## config.mk

```make
export PLATFORM = asap7
export DESIGN_NAME = crc_pause_stack_ctrl_flat
export DESIGN_NICKNAME = d
export VERILOG_FILES = /design/src/rtl/crc_pause_stack_ctrl_if.sv /design/src/rtl/crc_pause_stack_ctrl.sv /design/src/flat_wrapper.sv
export SDC_FILE = /design/constraint.sdc
export NUM_CORES = 1
export LEC_CHECK = 0
export ABC_CLOCK_PERIOD_IN_PS = 310
export BUFFER_PORTS_ARGS = -buffer_cell BUFx2_ASAP7_75t_R
export CAP_MARGIN = 30
export CORE_ASPECT_RATIO = 1.25
export CORE_MARGIN = 2
export CORE_UTILIZATION = 30
export CORNER = BC
export CTS_CLUSTER_DIAMETER = 25
export CTS_CLUSTER_SIZE = 30
export DETAILED_ROUTE_END_ITERATION = 10
export SYNTH_ARGS = -nofsm -noshare
export SYNTH_HDL_FRONTEND = slang
export SYNTH_SLANG_ARGS = --single-unit
```

## constraint.sdc

```tcl
# times in ps, capacitances in fF
create_clock -name clk -period 310 [get_ports clk]
set_input_delay 62 -clock clk [delete_from_list [all_inputs] [get_ports clk]]
set_output_delay 62 -clock clk [all_outputs]
set_load 2 [all_outputs]
```

## src/rtl/crc_pause_stack_ctrl_if.sv

```systemverilog
// Request/response bundle between the fingerprint register slave, the CRC datapath and
// crc_pause_stack_ctrl. max_depth exists only when CRC_PAUSE_WATERMARK_EN is defined.
interface crc_pause_stack_ctrl_if #(
  parameter int KEY_WIDTH   = 4,
  parameter int STACK_DEPTH = 8
);
  localparam int PTR_W = $clog2(STACK_DEPTH) + 1;

  logic                    pause_req;
  logic                    unpause_req;
  logic                    fprint_enable;
  logic [KEY_WIDTH-1:0]    cur_task;
  logic [2**KEY_WIDTH-1:0] pause_mask;
  logic                    err_clr;
  logic                    pause_store;
  logic                    pause_reset;
  logic                    unpause_load;
  logic                    unpause_setfsm;
  logic [KEY_WIDTH-1:0]    restore_task;
  logic                    waitrequest;
  logic [PTR_W-1:0]        depth;
  logic                    overflow_err;
  logic                    underflow_err;
`ifdef CRC_PAUSE_WATERMARK_EN
  logic [PTR_W-1:0]        max_depth;
`endif

  modport master (
`ifdef CRC_PAUSE_WATERMARK_EN
    input  max_depth,
`endif
    output pause_req, unpause_req, fprint_enable, cur_task, pause_mask, err_clr,
    input  pause_store, pause_reset, unpause_load, unpause_setfsm, restore_task,
    input  waitrequest, depth, overflow_err, underflow_err
  );

  modport slave (
`ifdef CRC_PAUSE_WATERMARK_EN
    output max_depth,
`endif
    input  pause_req, unpause_req, fprint_enable, cur_task, pause_mask, err_clr,
    output pause_store, pause_reset, unpause_load, unpause_setfsm, restore_task,
    output waitrequest, depth, overflow_err, underflow_err
  );
endinterface

```

## src/rtl/crc_pause_stack_ctrl.sv

```systemverilog
// Nested pause/unpause sequencer for the fingerprint CRC unit with a LIFO of task keys.
// Optional macro CRC_PAUSE_WATERMARK_EN adds the max_depth high-water mark output.
module crc_pause_stack_ctrl #(
  parameter int KEY_WIDTH   = 4,
  parameter int STACK_DEPTH = 8
) (
  input logic                 clk,
  input logic                 rst,
  crc_pause_stack_ctrl_if.slave bus
);
  localparam int PTR_W = $clog2(STACK_DEPTH) + 1;
  localparam int IDX_W = $clog2(STACK_DEPTH);

  typedef enum logic [2:0] {
    IDLE     = 3'd0,
    P_STORE  = 3'd1,
    P_RESET  = 3'd2,
    P_REL    = 3'd3,
    U_LOAD   = 3'd4,
    U_SETFSM = 3'd5,
    U_REL    = 3'd6
  } state_t;

  state_t               state_reg;
  logic [PTR_W-1:0]     depth_reg;
  logic [PTR_W-1:0]     depth_next;
  logic [PTR_W-1:0]     top_ptr;
  logic [KEY_WIDTH-1:0] stack_mem [0:STACK_DEPTH-1];
  logic                 pause_store_reg, pause_reset_reg, unpause_load_reg, unpause_setfsm_reg;
  logic                 waitrequest_reg, overflow_reg, underflow_reg;
  logic                 stack_full, stack_empty;
  logic                 pause_seen, unpause_seen, push, pop_start, ovf_set, unf_set;

  assign stack_full  = (depth_reg == PTR_W'(STACK_DEPTH));
  assign stack_empty = (depth_reg == '0);
  assign top_ptr     = depth_reg - PTR_W'(1);

  assign bus.restore_task = stack_empty ? '0 : stack_mem[top_ptr[IDX_W-1:0]];

  // pause_req has priority in IDLE: a concurrent unpause is dropped without an error.
  assign pause_seen   = (state_reg == IDLE) && bus.pause_req;
  assign unpause_seen = (state_reg == IDLE) && !bus.pause_req && bus.unpause_req;
  assign push         = pause_seen && bus.fprint_enable && !stack_full;
  assign ovf_set      = pause_seen && bus.fprint_enable && stack_full;
  assign pop_start    = unpause_seen && !stack_empty && !bus.pause_mask[bus.restore_task];
  assign unf_set      = unpause_seen && stack_empty;

  always_comb begin
    depth_next = depth_reg;
    if (push)
      depth_next = depth_reg + PTR_W'(1);
    else if (state_reg == U_SETFSM)
      depth_next = depth_reg - PTR_W'(1);
  end

  // Stack contents need no reset: entries above depth are never observed.
  always_ff @(posedge clk) begin
    if (push)
      stack_mem[depth_reg[IDX_W-1:0]] <= bus.cur_task;
  end

  always_ff @(posedge clk or posedge rst) begin
    if (rst) begin
      state_reg          <= IDLE;
      depth_reg          <= '0;
      pause_store_reg    <= 1'b0;
      pause_reset_reg    <= 1'b0;
      unpause_load_reg   <= 1'b0;
      unpause_setfsm_reg <= 1'b0;
      waitrequest_reg    <= 1'b0;
      overflow_reg       <= 1'b0;
      underflow_reg      <= 1'b0;
    end else begin
      depth_reg          <= depth_next;
      pause_store_reg    <= 1'b0;
      pause_reset_reg    <= 1'b0;
      unpause_load_reg   <= 1'b0;
      unpause_setfsm_reg <= 1'b0;
      waitrequest_reg    <= 1'b0;
      overflow_reg       <= ovf_set | (overflow_reg & ~bus.err_clr);
      underflow_reg      <= unf_set | (underflow_reg & ~bus.err_clr);
      case (state_reg)
        IDLE: begin
          if (push) begin
            state_reg       <= P_STORE;
            pause_store_reg <= 1'b1;
            waitrequest_reg <= 1'b1;
          end else if (pop_start) begin
            state_reg        <= U_LOAD;
            unpause_load_reg <= 1'b1;
            waitrequest_reg  <= 1'b1;
          end
        end
        P_STORE: begin
          state_reg       <= P_RESET;
          pause_reset_reg <= 1'b1;
          waitrequest_reg <= 1'b1;
        end
        P_RESET: begin
          state_reg       <= P_REL;
          waitrequest_reg <= 1'b1;
        end
        U_LOAD: begin
          state_reg          <= U_SETFSM;
          unpause_setfsm_reg <= 1'b1;
          waitrequest_reg    <= 1'b1;
        end
        U_SETFSM: begin
          state_reg       <= U_REL;
          waitrequest_reg <= 1'b1;
        end
        default: state_reg <= IDLE;
      endcase
    end
  end

  assign bus.pause_store    = pause_store_reg;
  assign bus.pause_reset    = pause_reset_reg;
  assign bus.unpause_load   = unpause_load_reg;
  assign bus.unpause_setfsm = unpause_setfsm_reg;
  assign bus.waitrequest    = waitrequest_reg;
  assign bus.depth          = depth_reg;
  assign bus.overflow_err   = overflow_reg;
  assign bus.underflow_err  = underflow_reg;

`ifdef CRC_PAUSE_WATERMARK_EN
  logic [PTR_W-1:0] max_depth_reg;

  // err_clr restarts the mark from the occupancy being written this cycle.
  always_ff @(posedge clk or posedge rst) begin
    if (rst)
      max_depth_reg <= '0;
    else if (bus.err_clr)
      max_depth_reg <= depth_next;
    else if (push && (depth_next > max_depth_reg))
      max_depth_reg <= depth_next;
  end

  assign bus.max_depth = max_depth_reg;
`endif
endmodule

```

## src/flat_wrapper.sv

```systemverilog
// flat-port wrapper written by rule: the top's interface ports become plain ports
module crc_pause_stack_ctrl_flat 
#(
  parameter int KEY_WIDTH   = 4,
  parameter int STACK_DEPTH = 8
)
  (clk, rst, bus_pause_req, bus_unpause_req, bus_fprint_enable, bus_cur_task, bus_pause_mask, bus_err_clr, bus_pause_store, bus_pause_reset, bus_unpause_load, bus_unpause_setfsm, bus_restore_task, bus_waitrequest, bus_depth, bus_overflow_err, bus_underflow_err);
  crc_pause_stack_ctrl_if #(.KEY_WIDTH(KEY_WIDTH), .STACK_DEPTH(STACK_DEPTH)) bus_i ();
  input logic clk;
  input logic rst;
  input wire logic [$bits(bus_i.pause_req)-1:0] bus_pause_req;
  input wire logic [$bits(bus_i.unpause_req)-1:0] bus_unpause_req;
  input wire logic [$bits(bus_i.fprint_enable)-1:0] bus_fprint_enable;
  input wire logic [$bits(bus_i.cur_task)-1:0] bus_cur_task;
  input wire logic [$bits(bus_i.pause_mask)-1:0] bus_pause_mask;
  input wire logic [$bits(bus_i.err_clr)-1:0] bus_err_clr;
  output wire logic [$bits(bus_i.pause_store)-1:0] bus_pause_store;
  output wire logic [$bits(bus_i.pause_reset)-1:0] bus_pause_reset;
  output wire logic [$bits(bus_i.unpause_load)-1:0] bus_unpause_load;
  output wire logic [$bits(bus_i.unpause_setfsm)-1:0] bus_unpause_setfsm;
  output wire logic [$bits(bus_i.restore_task)-1:0] bus_restore_task;
  output wire logic [$bits(bus_i.waitrequest)-1:0] bus_waitrequest;
  output wire logic [$bits(bus_i.depth)-1:0] bus_depth;
  output wire logic [$bits(bus_i.overflow_err)-1:0] bus_overflow_err;
  output wire logic [$bits(bus_i.underflow_err)-1:0] bus_underflow_err;
  assign bus_i.pause_req = bus_pause_req;
  assign bus_i.unpause_req = bus_unpause_req;
  assign bus_i.fprint_enable = bus_fprint_enable;
  assign bus_i.cur_task = bus_cur_task;
  assign bus_i.pause_mask = bus_pause_mask;
  assign bus_i.err_clr = bus_err_clr;
  assign bus_pause_store = bus_i.pause_store;
  assign bus_pause_reset = bus_i.pause_reset;
  assign bus_unpause_load = bus_i.unpause_load;
  assign bus_unpause_setfsm = bus_i.unpause_setfsm;
  assign bus_restore_task = bus_i.restore_task;
  assign bus_waitrequest = bus_i.waitrequest;
  assign bus_depth = bus_i.depth;
  assign bus_overflow_err = bus_i.overflow_err;
  assign bus_underflow_err = bus_i.underflow_err;
  crc_pause_stack_ctrl #(.KEY_WIDTH(KEY_WIDTH), .STACK_DEPTH(STACK_DEPTH)) u_core (.clk(clk), .rst(rst), .bus(bus_i));
endmodule
```

Word level (Yosys, flattened, before mapping) --
Memories as Yosys holds them, arrays and structs flattened. Index checks and enable logic that the tools add are counted.
Storage, ports and cells: flip-flop bits (word level) 14, bits in writable memories 32, input bits 26, output and inout bits 15, logic and storage cells 59, memories 1
Memory list:
- u_core.stack_mem | depth 8, width 4, rd ports 1, clocked after memory_dff 0, wr ports 1, line crc_pause_stack_ctrl.sv:28 | logic [KEY_WIDTH-1:0] stack_mem [0:STACK_DEPTH-1];
Operators by class: add/subtract/negate cells 2, $lt $le $gt $ge 1, equality and inequality tests 6, muxes and demuxes 18, bitwise logic cells 5, reduce and logical (&&, ||, !) cells 17
Operators by type and width (count):
- $pmux W3 S5 | 1
- $mux W4 | 3
- $mux W1 | 10
- $logic_and A1 B1 Y1 | 9
- $eq A3 B3 Y1 const B | 2
- $mux W3 | 2
- $lt A4 B5 Y1 const B | 1
- $add A4 B1 Y4 const B | 1
- $bmux W1 S4 | 1
- $eq A4 B4 Y1 const B | 1
- $logic_not A1 Y1 | 4
- $logic_not A4 Y1 | 1
- $reduce_or A4 Y1 | 1
- $sub A4 B1 Y4 const B | 1
- $eq A3 B1 Y1 const B | 1
- $eq A3 B2 Y1 const B | 1
- $logic_not A3 Y1 | 1
- $ne A3 B1 Y1 const B | 1
- $and A1 B1 Y1 | 2
- $or A1 B1 Y1 | 2
- $pmux W1 S2 | 1
- $reduce_bool A2 Y1 | 1
- $not A1 Y1 | 1

Logic depth before layout (Yosys ltp) --
Gate-level depths: netlist (run 1). An unclocked memory read counts as a cell.
depth in word-level cells 10, gate-level depth with buffers 9, mapped depth without buffers 7

Least setup slack after synthesis (run 1) --
No wires, ideal clock.
kind register to register, start reg u_core.depth_reg[1] (netlist: u_core.bus.depth[1]), end reg u_core.state_reg[2], library setup time 5.7 ps, data arrival time 233.5 ps, data required time 304.3 ps, path slack 70.8 ps, stages on the path, launching flop included 9, buffers on the path 1, period minus slack after synthesis 239.2 ps, path through DFFASRHQNx1 INVx2 AO21x1 AOI211x1 BUFx6f OR3x1 AO33x2 OA21x2 OR3x1
Between the ends: cells in the longest elaborated chain, start to end 8, elaborated cells on any way between the ends 16, those cells by class add/sub: 1; eq/ne: 2; mux: 5; reduce/logical: 7; memory: 1
RTL lines:
- from (decl) | line crc_pause_stack_ctrl.sv:25 | logic [PTR_W-1:0] depth_reg;
- from (signal assigned) | line crc_pause_stack_ctrl.sv:74 | depth_reg <= depth_next;
- $sub A4 B1 Y4 | line crc_pause_stack_ctrl.sv:36 | assign top_ptr = depth_reg - PTR_W'(1);
- $mem_v2 Z8 W4
- $mux W4 | line crc_pause_stack_ctrl.sv:38 | assign bus.restore_task = stack_empty ? '0 : stack_mem[top_ptr[IDX_W-1:0]];
- $bmux W1 S4 | line crc_pause_stack_ctrl.sv:45 | assign pop_start = unpause_seen && !stack_empty && !bus.pause_mask[bus.restore_task];
- $mux W1 (implied by the code) | line crc_pause_stack_ctrl.sv:45
- $logic_not A1 Y1 | line crc_pause_stack_ctrl.sv:45
- $logic_and A1 B1 Y1 | line crc_pause_stack_ctrl.sv:45
- $ne A3 B1 Y1 (no line)
- to (signal assigned) | line crc_pause_stack_ctrl.sv:64 | state_reg <= IDLE;
- to (signal assigned) | line crc_pause_stack_ctrl.sv:85 | state_reg <= P_STORE;
- to (signal assigned) | line crc_pause_stack_ctrl.sv:89 | state_reg <= U_LOAD;
- to (decl) | line crc_pause_stack_ctrl.sv:24 | state_t state_reg;
Several ways; a longest one is shown, not always the timed one. The select of a mux whose other input is x is not followed. A chain may end at the register's enable or synchronous reset.

Worst setup path in the final report (run 1) --
start reg u_core.depth_reg[1] (netlist: u_core.bus.depth[1]), end out bus_restore_task[0]
Between the ends: cells in the longest elaborated chain, start to end 3, elaborated cells on any way between the ends 4, those cells by class add/sub: 1; mux: 1; reduce/logical: 1; memory: 1
RTL lines:
- $sub A4 B1 Y4 | line crc_pause_stack_ctrl.sv:36
- $mem_v2 Z8 W4
- $mux W4 * | line crc_pause_stack_ctrl.sv:38
- to (decl) | line flat_wrapper.sv:21 | output wire logic [$bits(bus_i.restore_task)-1:0] bus_restore_task;
Every way passes the cells marked *; elsewhere a longest branch is shown, timed or not.

==> results of run 1 <==
-- critical path, cell delays in order, from the launching register on --
cell and delay (ps):
DFFASRHQNx1 56, BUFx6f 24, AND2x2 19, AO21x1 16, AOI211x1 13, BUFx4f 26
OR2x2 20, BUFx2 14
-- metal layers --
metal  up-vias  track usage  share of wire
M1        1041            -              -
M5           0       0.0102          0.018
M3         123       0.0728           0.44
M6           0            0              0
M7           -            0              0
M4          16       0.0215          0.096
M2        1338       0.0925           0.45
-- timing repair --
| item | CTS | global route |
|---|---|---|
| gates resized for setup | 0 | 4 |
| setup buffers | 4 | 5 |
| pin swaps | 0 | 1 |
| setup endpoints to repair | 1 | 1 |
-- through the flow --
| stage | worst slack (ps) | cell area (µm²) | hold slack, ps | total power (µW) | instances |
|---|---|---|---|---|---|
| 2_1_floorplan | 70.8 | 36.8 | 37.0 | 1150 | 290 |
| 3_3_place_gp | 40.0 | 41.2 | 38.8 | 1240 | 405 |
| 3_5_place_dp | 37.8 | 41.2 | 39.2 | 1250 | 405 |
| 4_1_cts | 0.700 | 42.5 | 22.3 | 1410 | 417 |
| 5_1_grt | 1.16 | 43.0 | 21.4 | 1490 | 422 |
| 6_report | 9.56 | 43.0 | 22.4 | 1430 | 422 |
-- logic make-up (layout without fill, tap and decap cells) --
group                  count (synthesis)  after routing  synth area share
XOR/XNOR                               5              5            0.0221
buffers and inverters                 47             91            0.0781
other                                  1             14           0.00121
AND/OR/NAND/NOR                       95             95             0.231
flip-flops                            46             46             0.404
AO/OA/AOI/OAI                         83             83             0.264
-- area by class of cell --
class,instances,area (µm²)
Clock buffer,8,0.991
Fill cell,550,73.1
Multi-Input combinational cell,183,18.7
Tie cell,14,0.612
Inverter,30,1.36
Sequential cell,46,14.6
Tap cell,88,2.57
Timing Repair Buffer,53,4.14
-- synthesized netlist by cell type (4+ instances only) --
cell and count:
AO21x1 43, NOR2x1 36, DFFHQNx1 32, INVx1 27
AND3x1 16, OR3x1 15, AND2x2 14, DFFASRHQNx1 14
BUFx2 13, OAI21x1 8, NAND2x1 7, AO211x2 5
AO33x2 4, OA211x2 4, OA21x2 4, XNOR2x2 4
-- worst paths after layout --
path	startpoint	endpoint	cells past startpoint
setup / recovery	u_core.bus.depth[1]	bus_restore_task[0]	7
hold / removal	bus_err_clr	u_core.bus.underflow_err	2
setup reg to reg	u_core.bus.depth[1]	u_core.state_reg[2]	8
hold reg to reg	u_core.bus.underflow_err	u_core.bus.underflow_err	1
max in group asynchronous	rst	u_core.state_reg[1]	2
min in group asynchronous	rst	u_core.bus.unpause_load	2
-- where the power goes --
part           switching [µW]  internal (µW)  total, µW
Combinational             390            424        815
Sequential               78.6            388        466
Clock                    72.5           79.0        152
-- cells in the final DEF, fill, tap and decap left out, drive strengths merged --
cell type / n
AO22: 2
OAI22: 2
DFFHQN: 32
INV: 30
AND2: 14
AND3: 16
AO221: 2
AO33: 4
AOI21: 1
NAND2: 7
OA31: 1
NOR2: 36
AO32: 2
XOR2: 1
XNOR2: 4
DFFASRHQN: 14
OA21: 4
OA211: 4
AO211: 5
BUF: 61
OR3: 15
OAI21: 8
AND4: 3
OR4: 1
AOI211: 2
AO21: 43
OR2: 3
AOI22: 3
TIEHI: 14
==> impl_metrics.yaml, run 1 <==
logic_synthesis:
  synth_cell_type_count: 32
  synthFlopType: "DFFHQNx1"
  synth_seq_cells: 46
  synth.avg_cell_area_um2: 0.131
  synth_top_area_cell: "DFFHQNx1"
  yosysSeqAreaShare: 0.404
  async_flop_share: 0.304
  synthCells: 277
  synthesis.area_um2: 36.2
  synth_top_cell_area_share: 0.258
  synthTopCellsByArea: "DFFHQNx1, DFFASRHQNx1, AO21x1, NOR2x1, AND3x1"
  synth_warnings: 1
cts:
  clk_latency_ps: 43
  cts_tree: "done"
  cts_buffer_depth: 2
  htree_levels: 2
  cts_hold_buf: 0
  cts.clk_slew.worst_paths_ps: 20
  cts_made_buffers: 5
  root_buffer: "BUFx4"
  cts_sinks: 46
route:
  wl_m3_um: 335
  wl_um: 769
  vias: 2518
  drtIter0Drc: 53
  drt_pass1_iterations: 4
  m2Wirelength_um: 344
  route.detailed.drc: 0
  wl_per_cell_um: 1.82
  wl_m4_um: 74
  via_per_inst: 5.97
  postRouteAntennaNets: 0
finish:
  antenna_cells: 0
  area_growth_pct: 18.8
  drive_above_1_share: 0.317
  utilization: 0.371
  largest_reg_flops: 32
  nNetsFinal: 359
grt:
  grt_use_total: 0.0403
  grt_max_degree: 19
  grt_remaining_overflow: 0
  grt_pass1_vias: 2249
  grt_pass1_wl_um: 1180
die:
  fp.dieArea_um2: 225
  die_w_um: 13.8
  std_cell_rows: 44
  core_um2: 116
  io_pins: 41
  initial_core_util: 0.312
  die_height_um: 16.3
placed_design:
  numPortBuffers: 40
  hpwlAfterDp_um: 571
  place_congestion: 0.558
timing:
  setup_viol: 0
  hold_viol: 0
  relSlewSlack: 0.716
  clock_skew_ps: 3.15
  maxSlewViolCount: 0
  min_period_ps: 300
  period_share: 0.969
  fin_setup_tns_ps: 0
  fmax_mhz: 3330
  worst_pin_slew_ps: 90.8
  rsz0062_at_grt: "false"
power_and_ir_drop:
  ir_worst_vdd_v: 0.00846
  power.density_mw_per_mm2: 33300
  p_leak_uw: 0.0229
run_status:
  outcome: "completed"
setup_path:
  crit_arrival_ps: 238
  path_class: "register to output pin"
  cp.required_ps: 248
  startpoint_type: "register"
  crit_path_end_kind: "output pin"
  rrSetupSlack_ps: 55
  critPathMaxFanout: 18
flow_run:
  drv_cap: 0
min_path:
  min_path_type: "primary input to register"
(Power assumes the default switching activity.)
==> run 2: changes to the inputs <==
--- a/config.mk
+++ b/config.mk
@@ -15,6 +15,7 @@
 export CTS_CLUSTER_DIAMETER = 25
 export CTS_CLUSTER_SIZE = 30
 export DETAILED_ROUTE_END_ITERATION = 10
+export RECOVER_POWER = 100
 export SYNTH_ARGS = -nofsm -noshare
 export SYNTH_HDL_FRONTEND = slang
 export SYNTH_SLANG_ARGS = --single-unit
==> run 2 against run 1 <==
- wire length up 0.52%
- combinational power about the same
- first-iteration DRC count down 3.8%
- highest routed layer unchanged
- sequential cell count unchanged
- clock power about the same
- critical endpoint unchanged
- hold slack worse by 0.077 ps
- total power down 0.23%
- design area down 0.14%
- global-route usage unchanged
- cell count unchanged
- register-to-register slack worse by 6 ps
- maximum frequency about the same
==> impl_metrics.yaml, run 2 (synthesized netlist as in run 1, its figures left out) <==
setup_path:
  critical-path-top-delay-family: "buffers and inverters"
  startpoint_type: "register"
  crit_path_end_kind: "output pin"
  critical_path_buf_inv_count: 3
  cp.required_ps: 248
  max_stage_delay_ps: 56
  path_class: "register to output pin"
  critPathMaxFanout: 18
  path_cells: "BUFx6f > AND2x2 > AO21x1 > AOI211x1 > BUFx4f > OR2x2 > BUFx2"
  cp_slowest_cell: "DFFASRHQNx1"
  crit_arrival_ps: 239
die:
  die_height_um: 16.3
  fp.dieArea_um2: 225
  initial_core_util: 0.312
  std_cell_rows: 44
  core_um2: 116
  die_w_um: 13.8
  io_pins: 41
finish:
  regArea_um2: 14.6
  drive_above_1_share: 0.311
  nNetsFinal: 359
  area_growth_pct: 18.6
  nFillCells: 551
  multi_input_area_um2: 18.7
  finish.instance_area_um2: 43.0
  antenna_cells: 0
  utilization: 0.370
  mostFrequentLayoutCells: "AO21x1, BUFx2, NOR2x1"
  largest_reg_flops: 32
run_status:
  outcome: "completed"
placed_design:
  place_congestion: 0.558
  hpwlAfterDp_um: 571
  numPortBuffers: 40
  post_dp_cell_area_um2: 41.2
  pre_cts_ws_ps: 37.8
power_and_ir_drop:
  power.density_mw_per_mm2: 33300
  p_leak_uw: 0.0228
  fin_total_pwr_uw: 1430
  ir_worst_vdd_v: 0.00846
grt:
  grt_pass1_wl_um: 1180
  grt_max_degree: 19
  grt_remaining_overflow: 0
  grt_pass1_vias: 2249
  grt_use_total: 0.0403
route:
  postRouteAntennaNets: 0
  via_per_inst: 6.05
  wl_per_cell_um: 1.83
  drt_pass1_iterations: 4
  route.detailed.drc: 0
  wl_um: 773
  vias: 2552
  drtIter0Drc: 51
cts:
  htree_levels: 2
  root_buffer: "BUFx4"
  cts_sinks: 46
  cts_buffer_depth: 2
  cts_made_buffers: 5
  clk_latency_ps: 43
  cts.clk_slew.worst_paths_ps: 20
  cts_tree: "done"
timing:
  maxSlewViolCount: 0
  rsz0062_at_grt: "false"
  period_share: 0.969
  hold_viol: 0
  clock_skew_ps: 3.20
  setup_viol: 0
  fin_setup_tns_ps: 0
  min_period_ps: 301
  fmax_mhz: 3330
  relSlewSlack: 0.722
  worst_slack_ps: 9.49
  worst_pin_slew_ps: 89.0
flow_run:
  drv_cap: 0
min_path:
  min_path_type: "primary input to register"
[run 2: metrics by stage]
step	std cells	hold slack (ps)
detailed placement	405	39.2
CTS	417	22.3
floorplan	290	37.0
finish	422	22.3
global placement	405	38.8
global route	422	21.4
[run 2: worst register-to-register path: stages (launching register included)]
cell and delay [ps]:
DFFASRHQNx1 56, BUFx3 23, AND2x2 22, AO21x1 19
AO221x1 34, OA211x2 35, AO33x2 31, OA21x2 19
OR3x1 21
[run 2: layout make-up]
class | count | area share
well taps | 88 | 0.0597
flip-flops and latches | 46 | 0.341
clock buffers | 8 | 0.0231
multi-input cells | 183 | 0.435
tie cells | 14 | 0.0143
repair buffers | 53 | 0.0957
inverters | 30 | 0.0312
[run 2: path summary, 6_finish.rpt]
check / start / endpoint / slack, ps / depth (start not counted)
setup reg to reg: u_core.bus.depth[1] / u_core.state_reg[2] / 50 / 8
max in group asynchronous: rst / u_core.state_reg[1] / 258 / 2
setup / recovery: u_core.bus.depth[1] / bus_restore_task[0] / 9 / 7
hold reg to reg: u_core.bus.underflow_err / u_core.bus.underflow_err / 39 / 1
hold / removal: bus_err_clr / u_core.bus.underflow_err / 22 / 2
min in group asynchronous: rst / u_core.bus.unpause_load / 33 / 2
[run 2: what timing repair did]
action                     in CTS  in global routing
pin swaps                       0                  1
cloned                          0                  0
gates resized for setup         0                  4
setup buffers                   4                  5
setup endpoints to repair       1                  1
hold buffers                    0                  0
[run 2: per-layer routing]
metal  routed length (µm)  vias up  part of all wire  GRT usage
M7                      0        -                 0          0
M6                      0        0                 0          0
M5                     14        0             0.018     0.0102
M4                     79       17              0.10     0.0215
M3                    336      146              0.43     0.0728
M2                    341     1348              0.44     0.0925
M1                      -     1041                 -          -
[run 2: power breakdown]
group          internal (µW)  switching [µW]
logic                    421             391
registers                388            78.2
clock network           79.1            72.9
==> run 3: changes to the inputs <==
--- a/config.mk
+++ b/config.mk
@@ -5,7 +5,8 @@
 export SDC_FILE = /design/constraint.sdc
 export NUM_CORES = 1
 export LEC_CHECK = 0
-export ABC_CLOCK_PERIOD_IN_PS = 310
+export ABC_AREA = 1
+export ABC_CLOCK_PERIOD_IN_PS = 300
 export BUFFER_PORTS_ARGS = -buffer_cell BUFx2_ASAP7_75t_R
 export CAP_MARGIN = 30
 export CORE_ASPECT_RATIO = 1.25
==> constraint.sdc (replaced) <==
# times in ps, capacitances in fF
create_clock -name clk -period 300 [get_ports clk]
set_input_delay 60 -clock clk [delete_from_list [all_inputs] [get_ports clk]]
set_output_delay 60 -clock clk [all_outputs]
set_load 2 [all_outputs]
==> run 3 against run 2 <==
- non-clock buffer count is 8 higher
- utilization is 0.76 points higher
- sequential cell count stayed put
- critical path type unchanged
- largest power group unchanged
==> impl_metrics.yaml, run 3 <==
run_status:
  outcome: "completed"
die:
  fp.dieArea_um2: 230
  core_um2: 120
  die_w_um: 14.0
  io_pins: 41
  die_height_um: 16.5
  std_cell_rows: 45
  initial_core_util: 0.311
route:
  postRouteAntennaNets: 0
  wl_um: 780
  via_per_inst: 5.58
  drt_pass1_iterations: 2
  route.detailed.drc: 0
  drtIter0Drc: 24
  wl_per_cell_um: 1.66
  vias: 2618
finish:
  largest_reg_flops: 32
  layout.cells.non_filler: 469
  regArea_um2: 14.6
  area_growth_pct: 21.5
  multi_input_area_um2: 18.9
  nFillCells: 609
  drive_above_1_share: 0.245
  mostFrequentLayoutCells: "INVx1, AO21x1, NAND2x1"
  nNetsFinal: 405
  layout_commonest_cell: "INVx1"
  antenna_cells: 0
  utilization: 0.378
logic_synthesis:
  synthCells: 310
  synth_top_area_cell: "DFFHQNx1"
  synth_cell_type_count: 30
  synth_seq_cells: 46
  async_flop_share: 0.304
  yosysMostFrequentCell: "INVx1"
  yosysSeqAreaShare: 0.392
  synthesis.area_um2: 37.3
  synthTopCellsByArea: "DFFHQNx1, DFFASRHQNx1, AO21x1, NAND2x1, NOR2x1"
  synth_top_cell_area_share: 0.250
  synth.avg_cell_area_um2: 0.120
  synthFlopType: "DFFHQNx1"
  synth_common_cells: "INVx1, AO21x1, NAND2x1"
  synth_warnings: 1
power_and_ir_drop:
  ir_worst_vdd_v: 0.0102
  seq_power_share: 0.270
  p_int_uw: 940
  p_leak_uw: 0.0248
  clock_power_share: 0.073
  p_switching_uw: 760
  switching_share: 0.447
  fin_total_pwr_uw: 1700
  p_comb_frac: 0.658
  power.density_mw_per_mm2: 37500
timing:
  whs_ps: 32.0
  worst_pin_slew_ps: 85.5
  clock_skew_ps: 2.62
  hold_viol: 0
  min_period_ps: 294
  relSlewSlack: 0.733
  rsz0062_at_grt: "true"
  setup_viol: 0
  fmax_mhz: 3400
  period_share: 0.979
  maxSlewViolCount: 0
cts:
  clk_latency_ps: 44
  cts_made_buffers: 5
  cts.clk_slew.worst_paths_ps: 19
  cts_buffer_depth: 2
  root_buffer: "BUFx4"
  cts_tree: "done"
  cts_sinks: 46
  htree_levels: 2
grt:
  grt_remaining_overflow: 0
  grt_pass1_wl_um: 1240
  grt_max_degree: 15
  grt_use_total: 0.0418
  grt_pass1_vias: 2447
setup_path:
  critPathMaxFanout: 4
  cp_slowest_cell: "DFFASRHQNx1"
  cp.required_ps: 240
  cp_common_cell: "BUFx3"
  max_stage_delay_ps: 51
  crit_path_end_kind: "output pin"
  startpoint_type: "register"
  path_cells: "BUFx3 > NAND2x2 > XOR2x2 > BUFx3 > NAND2x1 > NAND2x1 > AO21x1 > INVx2 > BUFx3"
  crit_arrival_ps: 234
  path_class: "register to output pin"
placed_design:
  hpwlAfterDp_um: 621
  numPortBuffers: 40
  dp.cells: 446
  place_congestion: 0.580
flow_run:
  drv_cap: 0
min_path:
  min_path_type: "primary input to register"
==> run 3: layout make-up <==
cell class,count,share of cell area
clock buffer,6,0.0138
sequential,46,0.323
inverter,60,0.0627
timing repair buffer,61,0.110
tie,14,0.0135
clock inverter,1,0.00161
tap,90,0.0579
multi-input combinational,191,0.417
==> run 3: what timing repair did <==
item / in CTS / in global routing
endpoints found under the hold margin: 0 / 0
pin swaps: 5 / 3
resized for setup: 8 / 6
setup endpoints to repair: 4 / 3
setup buffers: 8 / 8
hold buffers: 0 / 0
==> run 3: worst max-delay path, delay by kind of cell (launching register included) <==
kind	cells	cell delay (ps)
DFF	1	51
buffers and inverters	4	59
AOI/OAI and AO/OA	1	20
xor gates and xnor gates	1	29
and+or+nand+nor	3	28
==> run 3: through the flow <==
step,cell area (µm²),TNS (ps),setup slack [ps]
after global placement,42.7,0,14.2
after detailed placement,42.7,0,12.5
after floorplan,37.9,0,54.0
final,45.3,0,6.23
after global routing,45.3,-2.69,-2.69
after CTS,44.4,-3.16,-3.16
==> run 3: power by group through the flow <==
stage	clock [µW]	sequential (µW)	combinational [µW]
floorplan	0	458	867
CTS	126	458	1060
detailed placement	0	474	978
global placement	0	474	972
finish	124	459	1120
global route	132	464	1170
==> run 3: cells by family after synthesis <==
kind of cell    after synthesis  share of synthesized area
simple gates                111                      0.275
other cells                   1                    0.00117
flops                        46                      0.392
buf+inv                      72                      0.104
compound gates               76                      0.210
xor+xnor                      4                     0.0172
==> run 3: metal layers <==
metal,up-vias,wire (µm),GRT usage
M1,1093,-,-
M2,1377,283,0.0809
M3,119,405,0.0906
M4,29,48,0.0111
M5,0,42,0.0189
M6,0,0,0
M7,-,0,0
==> run 3: path summary, 6_finish.rpt <==
| path | end | startpoint | slack (ps) | cells past startpoint |
|---|---|---|---|---|
| max in group asynchronous | u_core.state_reg[0] | rst | 251 | 2 |
| worst max register to register | u_core.state_reg[2] | u_core.bus.depth[0] | 30 | 14 |
| worst min-delay path | u_core.bus.overflow_err | bus_err_clr | 32 | 3 |
| worst max-delay path | bus_restore_task[3] | u_core.bus.depth[0] | 6 | 9 |
| min in group asynchronous | u_core.bus.depth[2] | rst | 33 | 2 |
| worst min register to register | u_core.bus.overflow_err | u_core.bus.overflow_err | 46 | 2 |
